[src/rtl/uart_ram_loader_if.sv]
// ============================================================================
// Module   : uart_ram_loader_if
// Purpose  : Byte handshake bundle between a UART rx/tx pair and the loader.
// Revision : 1.0  initial release
// ============================================================================
`default_nettype none

interface uart_ram_loader_if;
    logic [7:0] rx_data;
    logic       rx_ready;
    logic       rx_ready_clear;
    logic [7:0] tx_data;
    logic       tx_en;
    logic       tx_busy;

    // master: the loader, which drains the receiver and drives the transmitter
    modport master (
        input  rx_data,
        input  rx_ready,
        input  tx_busy,
        output rx_ready_clear,
        output tx_data,
        output tx_en
    );

    modport slave (
        output rx_data,
        output rx_ready,
        output tx_busy,
        input  rx_ready_clear,
        input  tx_data,
        input  tx_en
    );
endinterface

`default_nettype wire

[src/rtl/uart_ram_loader.sv]
// ============================================================================
// Module   : uart_ram_loader
// Purpose  : Decodes 'W' addr len data... packets from a UART into a byte RAM,
//            acknowledges with ACK/NAK and exposes a registered read port.
// Revision : 1.0  initial release
// ============================================================================
`default_nettype none

module uart_ram_loader #(
    parameter int ADDR_W  = 8,
    parameter int TIMEOUT = 3000000
) (
    input  wire logic              sys_clk,
    input  wire logic              rst,
    uart_ram_loader_if.master      uart,
    input  wire logic [ADDR_W-1:0] rd_addr,
    output logic      [7:0]        rd_data,
    output logic                   pkt_done,
    output logic                   pkt_err
);

    localparam int              c_depth   = 1 << ADDR_W;
    localparam int              c_rem_w   = ADDR_W + 1;
    localparam int              c_cnt_w   = $clog2(TIMEOUT + 1);
    localparam logic [7:0]      c_sync    = 8'h57;
    localparam logic [7:0]      c_ack     = 8'h06;
    localparam logic [7:0]      c_nak     = 8'h15;
    localparam logic [c_cnt_w-1:0] c_tmo    = c_cnt_w'(TIMEOUT);
    localparam logic [c_cnt_w-1:0] c_tmo_m1 = c_cnt_w'(TIMEOUT - 1);
    localparam logic [c_rem_w-1:0] c_full   = c_rem_w'(c_depth);
    localparam logic [c_rem_w-1:0] c_one    = c_rem_w'(1);

    typedef enum logic [2:0] {
        S_IDLE = 3'd0,
        S_ADDR = 3'd1,
        S_LEN  = 3'd2,
        S_DATA = 3'd3,
        S_ACK  = 3'd4,
        S_NAK  = 3'd5
    } state_t;

    state_t               r_state;
    logic                 r_clear;
    logic                 r_tx_en;
    logic [7:0]           r_tx_data;
    logic [ADDR_W-1:0]    r_ptr;
    logic [c_rem_w-1:0]   r_remain;
    logic [c_cnt_w-1:0]   r_idle;
    logic                 r_done;
    logic                 r_err;
    logic [7:0]           r_rd_data;
    logic [7:0]           r_mem [c_depth];

    logic w_rx_open;
    logic w_timed_out;
    logic w_accept;
    logic w_wr;

    // Once the idle counter has hit TIMEOUT the packet is dead; a late byte stays pending.
    assign w_rx_open   = (r_state == S_IDLE) || (r_state == S_ADDR) ||
                         (r_state == S_LEN)  || (r_state == S_DATA);
    assign w_timed_out = (r_idle == c_tmo);
    assign w_accept    = uart.rx_ready && !r_clear && w_rx_open && !w_timed_out;
    assign w_wr        = w_accept && (r_state == S_DATA);

    always_ff @(posedge sys_clk) begin
        if (rst) begin
            r_state   <= S_IDLE;
            r_clear   <= 1'b0;
            r_tx_en   <= 1'b0;
            r_tx_data <= 8'h00;
            r_ptr     <= '0;
            r_remain  <= '0;
            r_idle    <= '0;
            r_done    <= 1'b0;
            r_err     <= 1'b0;
        end else begin
            r_done <= 1'b0;
            r_err  <= 1'b0;

            if (w_accept) begin
                r_clear <= 1'b1;
            end else if (r_clear && !uart.rx_ready) begin
                r_clear <= 1'b0;
            end

            case (r_state)
                S_IDLE: begin
                    r_idle <= '0;
                    if (w_accept && (uart.rx_data == c_sync)) begin
                        r_state <= S_ADDR;
                    end
                end
                S_ADDR, S_LEN, S_DATA: begin
                    if (w_accept) begin
                        r_idle <= '0;
                        if (r_state == S_ADDR) begin
                            r_ptr   <= ADDR_W'(uart.rx_data);
                            r_state <= S_LEN;
                        end else if (r_state == S_LEN) begin
                            r_remain <= (uart.rx_data == 8'h00) ? c_full
                                                                : c_rem_w'(uart.rx_data);
                            r_state  <= S_DATA;
                        end else begin
                            r_ptr    <= r_ptr + 1'b1;
                            r_remain <= r_remain - 1'b1;
                            if (r_remain == c_one) begin
                                r_state   <= S_ACK;
                                r_tx_en   <= 1'b1;
                                r_tx_data <= c_ack;
                                r_done    <= 1'b1;
                            end
                        end
                    end else if (w_timed_out) begin
                        r_idle    <= '0;
                        r_state   <= S_NAK;
                        r_tx_en   <= 1'b1;
                        r_tx_data <= c_nak;
                    end else begin
                        r_idle <= r_idle + 1'b1;
                        if (r_idle == c_tmo_m1) begin
                            r_err <= 1'b1;
                        end
                    end
                end
                S_ACK, S_NAK: begin
                    if (r_tx_en) begin
                        if (uart.tx_busy) begin
                            r_tx_en <= 1'b0;
                        end
                    end else if (!uart.tx_busy) begin
                        r_state <= S_IDLE;
                    end
                end
                default: begin
                    r_state <= S_IDLE;
                end
            endcase
        end
    end

    // RAM contents deliberately survive reset.
    always_ff @(posedge sys_clk) begin
        if (w_wr) begin
            r_mem[r_ptr] <= uart.rx_data;
        end
    end

    always_ff @(posedge sys_clk) begin
        if (rst) begin
            r_rd_data <= 8'h00;
        end else begin
            r_rd_data <= r_mem[rd_addr];
        end
    end

    assign uart.rx_ready_clear = r_clear;
    assign uart.tx_en          = r_tx_en;
    assign uart.tx_data        = r_tx_data;
    assign rd_data             = r_rd_data;
    assign pkt_done            = r_done;
    assign pkt_err             = r_err;

endmodule

`default_nettype wire

[src/flat_wrapper.sv]
// flat-port wrapper written by rule: the top's interface ports become plain ports
module uart_ram_loader_flat 
#(
    parameter int ADDR_W  = 8,
    parameter int TIMEOUT = 3000000
)
  (sys_clk, rst, rd_addr, rd_data, pkt_done, pkt_err, uart_rx_data, uart_rx_ready, uart_tx_busy, uart_rx_ready_clear, uart_tx_data, uart_tx_en);
  uart_ram_loader_if uart_i ();
  input  wire logic sys_clk;
  input  wire logic rst;
  input  wire logic [ADDR_W-1:0] rd_addr;
  output logic      [7:0] rd_data;
  output logic pkt_done;
  output logic pkt_err;
  input wire logic [$bits(uart_i.rx_data)-1:0] uart_rx_data;
  input wire logic [$bits(uart_i.rx_ready)-1:0] uart_rx_ready;
  input wire logic [$bits(uart_i.tx_busy)-1:0] uart_tx_busy;
  output wire logic [$bits(uart_i.rx_ready_clear)-1:0] uart_rx_ready_clear;
  output wire logic [$bits(uart_i.tx_data)-1:0] uart_tx_data;
  output wire logic [$bits(uart_i.tx_en)-1:0] uart_tx_en;
  assign uart_i.rx_data = uart_rx_data;
  assign uart_i.rx_ready = uart_rx_ready;
  assign uart_i.tx_busy = uart_tx_busy;
  assign uart_rx_ready_clear = uart_i.rx_ready_clear;
  assign uart_tx_data = uart_i.tx_data;
  assign uart_tx_en = uart_i.tx_en;
  uart_ram_loader #(.ADDR_W(ADDR_W), .TIMEOUT(TIMEOUT)) u_core (.sys_clk(sys_clk), .rst(rst), .uart(uart_i), .rd_addr(rd_addr), .rd_data(rd_data), .pkt_done(pkt_done), .pkt_err(pkt_err));
endmodule
[config.mk]
export PLATFORM = ihp-sg13g2
export DESIGN_NAME = uart_ram_loader_flat
export DESIGN_NICKNAME = d
export VERILOG_FILES = /design/src/rtl/uart_ram_loader_if.sv /design/src/rtl/uart_ram_loader.sv /design/src/flat_wrapper.sv
export SDC_FILE = /design/constraint.sdc
export NUM_CORES = 2
export LEC_CHECK = 0
export BUFFER_PORTS_ARGS = -buffer_cell sg13g2_buf_2
export CAP_MARGIN = 20
export CORE_MARGIN = 18
export CORE_UTILIZATION = 24
export CTS_BUF_LIST = sg13g2_buf_16
export DETAILED_ROUTE_END_ITERATION = 6
export GPL_ROUTABILITY_DRIVEN = 0
export PLACE_DENSITY = 0.44
export SLEW_MARGIN = 20
export SYNTH_ARGS = -nofsm -noshare
export SYNTH_HDL_FRONTEND = slang
export SYNTH_SLANG_ARGS = --single-unit
[constraint.sdc]
create_clock -name sys_clk -period 1.96 [get_ports sys_clk]
set_clock_uncertainty 0.1 [all_clocks]
set_input_delay 0.392 -clock sys_clk [delete_from_list [all_inputs] [get_ports sys_clk]]
set_output_delay 0.392 -clock sys_clk [all_outputs]
set_load 0.01 [all_outputs]
-- After elaboration in Yosys (flattened, before gate mapping)
Memories as Yosys holds them, arrays and structs flattened. A register that Yosys moved wholly into a read port is not among the register bits.
Cells that the tools add are included.
- register bits: 54
- bits in writable memories: 2048
- input port bits: 20
- output and inout bits: 20
- word-level logic and storage cells: 99
- memories kept: 1
- memories (name ; words ; width ; rd ports ; clocked after Yosys merged registers in ; write ports ; RTL line ; text):
    u_core.r_mem ; 256 ; 8 ; 1 ; 1 ; 1 ; uart_ram_loader.sv:52 ; logic [7:0] r_mem [c_depth];
- $add $sub $neg: 3
- eq/ne operators: 21
- multiplexer cells: 35
- bitwise operators: 3
- reduce and logical (&&, ||, !) cells: 27
- operator list (kind ; count):
    8-bit two-way mux ; 7
    22-bit == test, second input constant ; 2
    22-bit two-way mux ; 2
    22-bit one-hot mux with 2 select lines ; 1
    3-bit two-way mux ; 8
    22-bit by 1-bit adder with 22-bit output, second input constant ; 1
    9-bit two-way mux ; 2
    5-bit AND reduction ; 3
    1-bit two-way mux ; 13
    2-bit != test, second input constant ; 6
    9-bit by 1-bit == test with 1-bit output, second input constant ; 1
    3-bit != test, second input constant ; 3
    3-bit one-hot mux with 3 select lines ; 1
    9-bit by 1-bit subtractor with 9-bit output, second input constant ; 1
    8-bit by 1-bit adder with 8-bit output, second input constant ; 1
    8-bit by 7-bit == test with 1-bit output, second input constant ; 1
    8-bit logical NOT ; 1
    2-bit nonzero test ; 4
    3-bit by 2-bit == test with 1-bit output, second input constant ; 2
    3-bit == test, second input constant ; 2
    1-bit logical AND ; 6
    3-bit AND reduction ; 2
    5-bit != test, second input constant ; 1
    5-bit OR reduction ; 1
    other kinds (11) ; 17

-- Longest topological paths before layout
- depth in word-level cells: 9
- mapped depth: 16
- gate-level depth less buffers: 8

-- Least setup slack after synthesis
No wires, ideal clock.
- path kind: input-to-reg
- start: input port uart_rx_ready
- end: memory u_core.r_mem[123][0]
- setup time: 123 ps
- data arrival time: 1728 ps
- data required time: 1737 ps
- setup slack: 9 ps
- stages on the path: 13
- path buffers: 5
- cells stage by stage: nor2b_1 > nor2b_2 > nand2_2 > nor3_2 > buf_8 > and3_2 > buf_8 > nand3_1 > buf_8 > buf_16 > nor2_2 > buf_8 > mux2_2
- word-level cells in the longest chain between the ends: 6
- ends and longest elaborated chain (what ; RTL line ; text):
    from (decl) ; flat_wrapper.sv:16 ; input wire logic [$bits(uart_i.rx_ready)-1:0] uart_rx_ready;
    1-bit logical AND (3 in a row) ; uart_ram_loader.sv:63 ; assign w_accept = uart.rx_ready && !r_clear && w_rx_open && !w_timed_out;
    1-bit logical AND ; uart_ram_loader.sv:64 ; assign w_wr = w_accept && (r_state == S_DATA);
    1-bit two-way mux ; uart_ram_loader.sv:144 ; if (w_wr) begin
    1-bit two-way mux (implied by the code) ; uart_ram_loader.sv:145 ; r_mem[r_ptr] <= uart.rx_data;
    to (decl) ; uart_ram_loader.sv:52 ;
Every way passes these cells.

==> metrics.txt <==
r2r startpoint u_core.r_idle[2]; initial antenna violation count 13; P per Cell Area 461 nW/um2; Die H 916 um; clk slew on worst S/H paths 0.03 ns; initial drt markers 2,883; CP peak stage delay 0.33 ns; CP cell instances buf_2, buf_16, buf_16, inv_1, buf_2, buf_8, buf_1, nand2_1, nand3_1, o21ai_1, buf_8, a22oi_1, buf_4, nand4_1, o21ai_1; Clk pwr share 41.0%; Post-synth top flop dfrbpq_1; Fillers 48,900; Ports 40; GRT overflow 0; initial core utilization 24.1%; Die Wd 916 um; max-cap viol count 0; Placed Cells 9,787; reg2reg setup slack 0 ns; Distinct cells, synth 44; slowest cell on the critical path nand4_1; WL Metal3 222,000 um; Slew HR 80.8%; Yosys top cell by area dfrbpq_1; mapped cell area 186,000 um2; Sink Count 2,105; Max Freq 489 MHz; Tightest Pin Transition 0.482 ns; Metal4 Wirelength 7170 um; Sw Share 16.1%; fin cells 10,200; Clock Latency Late Sink 0.51 ns; sw power 17.0 mW; core area 771,000 um2; Wirelength per Cell 46.4 um; worst flop-to-flop path endpoint u_core.r_mem[199][0]; Syn Area/Cell 26.6 um2; Reg power frac 54.9%; Final Max Tran Viols 0; Max Root-Sink Buffers 4; CP Capture Type flop; vias in the first global route 68,500; first-pass GRT wire length 652,000 um; Logic pwr share 4.1%; failing checks fanout limit, setup timing; WP buf/inv 9; min-delay worst type in2reg; max-fanout violation count 4; Mapped Cells 6,971; Worst EP required 2.23 ns; crit path DAT 2.32 ns; Final Net Count 10,200; status finished, violations left; critical path capture point u_core.rd_data[3]; DRC 0; Levels on crit path 15; Final Hold Vio Count 0; largest net degree at the start of global routing 17; Synth top area share 55.5%; placed wire-length estimate 361,000 um; ratio of cells with drive above 1 in the final layout 15.8%; CTS tree built; min Tclk post-route 2.04 ns; CP top delay family buffers and inverters; sequential area share after synthesis 55.5%; Area Growth Syn to Fin 23.9%; DRT Metal2 WL 245,000 um; RSZ-0062 raised after global routing yes; final core utilization 29.8%; Seq cells post-synth 2,105; count of final setup violators 3; fin worst setup slack -0.0842 ns; final wirelength 475,000 um; Setup TNS -0.171 ns; via count 61,800; P_int 89.1 mW; ant diodes 0; crit path launch rd_addr[1]; GRT Total Usage 7.04%; antenna-violating nets left 0; row count 232; leak pwr 35,500 nW; fin crit share 104%; clk root buf buf_16; Pwr Total 106 mW; Tap Cells 0; crit path kind in2reg; minimum hold slack 0.199 ns; Ys Warns 1; DR vias/cell 6.04; H-tree depth 6; IO buf count 35; largest fanout on the critical path 8; cts bufs inserted 333; Die Area 839,000 um2; Synth area leaders dfrbpq_1, mux2_1, mux4_1, buf_8, buf_4; worst vdd ir 11,000 uV; crit start category primary input; TritonRoute pass-1 iters 7; R2R depth 15
==> routing by layer <==
layer   part of all wire [%]  track usage, %  vias to the layer above
Metal1                     -               -                    31800
Metal2                    52            16.2                    29200
Metal3                    47            12.2                      721
Metal4                   1.5          0.0946                       26
Metal5                  0.13          0.0269                        -
==> worst min-delay path by stage <==
stage / cells after the start / endpoint / slack, ns / from
after CTS: 4 / u_core.r_mem[191][0] / 0.002 / uart_rx_data[0]
after floorplan: 2 / u_core.r_mem[191][0] / 0.16 / u_core.r_mem[191][0]
after detailed placement: 2 / u_core.r_idle[21] / 0.20 / u_core.r_idle[21]
final: 3 / u_core.r_ptr[6] / 0.20 / rst
after global placement: 2 / u_core.uart.tx_data[2] / 0.19 / u_core.uart.tx_data[2]
after global routing: 3 / u_core.r_ptr[6] / 0.04 / rst
==> worst register-to-register path, stage by stage (launching register included) <==
cell	delay, ns
dfrbpq_2	0.18
or3_1	0.16
nor4_2	0.16
and4_2	0.23
nor3_2	0.06
buf_8	0.09
and3_2	0.12
buf_8	0.09
buf_1	0.07
nand2_2	0.04
buf_8	0.10
buf_16	0.08
nor2_2	0.03
buf_8	0.13
buf_8	0.08
mux2_1	0.12
==> power groups by stage <==
stage               logic [mW]  registers (mW)  clock network (mW)
floorplan                 2.51            58.7                   0
finish                    4.40            58.2                43.5
global placement          4.33            58.7                   0
detailed placement        4.33            58.7                   0
global route              4.76            58.2                45.5
CTS                       4.38            58.2                43.8
==> cells in the mapped netlist (3+ instances only) <==
cell type  instances
o21ai_1          167
nor3_2             3
buf_16            19
mux4_1           488
nor2b_2            4
buf_8            220
nand2b_1         137
dfrbpq_1        2105
and2_1            44
nor4_1            10
nor3_1            31
xnor2_1            6
nor2b_1           25
mux2_1          2116
or3_1              3
nor2_1           195
a21o_1            15
nor2_2           127
nand2_1          126
buf_1            328
a21oi_1          106
and3_2             4
nor4_2             4
and4_1             6
and3_1             4
mux2_2            22
or2_1             11
inv_1             30
nand2_2           45
nand3_1           61
a221oi_1          56
nand4_1           31
a22oi_1           98
buf_4            196
nand3b_1          10
buf_2            104
xor2_1             3
==> logic make-up after synthesis <==
logic type	share of synthesized area [%]
compound gates	2.45
mux	30.9
xor+xnor	0.0703
simple gates	4.36
buf+inv	6.68
other cells	0.00782
flops	55.5
==> layout by cell type (no fill, tap or decap), drive strengths merged, types with 61 or more instances in the layout <==
master  netlist  routed
a21oi       106     106
a22oi        98      98
buf         867    2011
dfrbpq     2105    2105
mux2       2138    2138
mux4        488     488
nand2       171     171
nand2b      139     139
nand3        61      61
nor2        322     322
o21ai       167     167
tiehi         1    2105
==> area by class of cell <==
type	count	area (um2)	share of cell area, %
tie	2109	15300	6.65
clock inverter	1	5.44	0.00237
clock buffer	390	17700	7.69
inverter	32	178	0.0773
timing repair buffer	1625	23400	10.2
multi-input combinational	3965	70400	30.6
sequential	2105	103000	44.8
==> flip-flops by register name, summed over array words and instances (netlist names) <==
signal,flops
u_core.uart.tx_data,3
u_core.r_ptr,8
u_core.r_state,3
u_core.r_remain,9
u_core.r_idle,22
u_core.uart.rx_ready_clear,1
u_core.pkt_done,1
u_core.uart.tx_en,1
u_core.r_mem,2048
u_core.pkt_err,1
u_core.rd_data,8
==> what timing repair did <==
action / CTS / global route
hold buffers: 3 / 1
hold endpoints to repair: 11 / 1
resized for setup: 66 / 58
pin swaps: 20 / 20
setup buffers: 20 / 27
cloned: 0 / 0
setup endpoints to repair: 371 / 1759
==> stage by stage <==
stage | worst slack (ns) | instance area (um2)
2_1_floorplan | 0.00854 | 201000
3_3_place_gp | -1.10 | 211000
3_5_place_dp | -1.12 | 211000
4_1_cts | -0.0733 | 229000
5_1_grt | -0.108 | 230000
6_report | -0.0842 | 230000
Note: power is estimated with default switching activity, not from simulation.
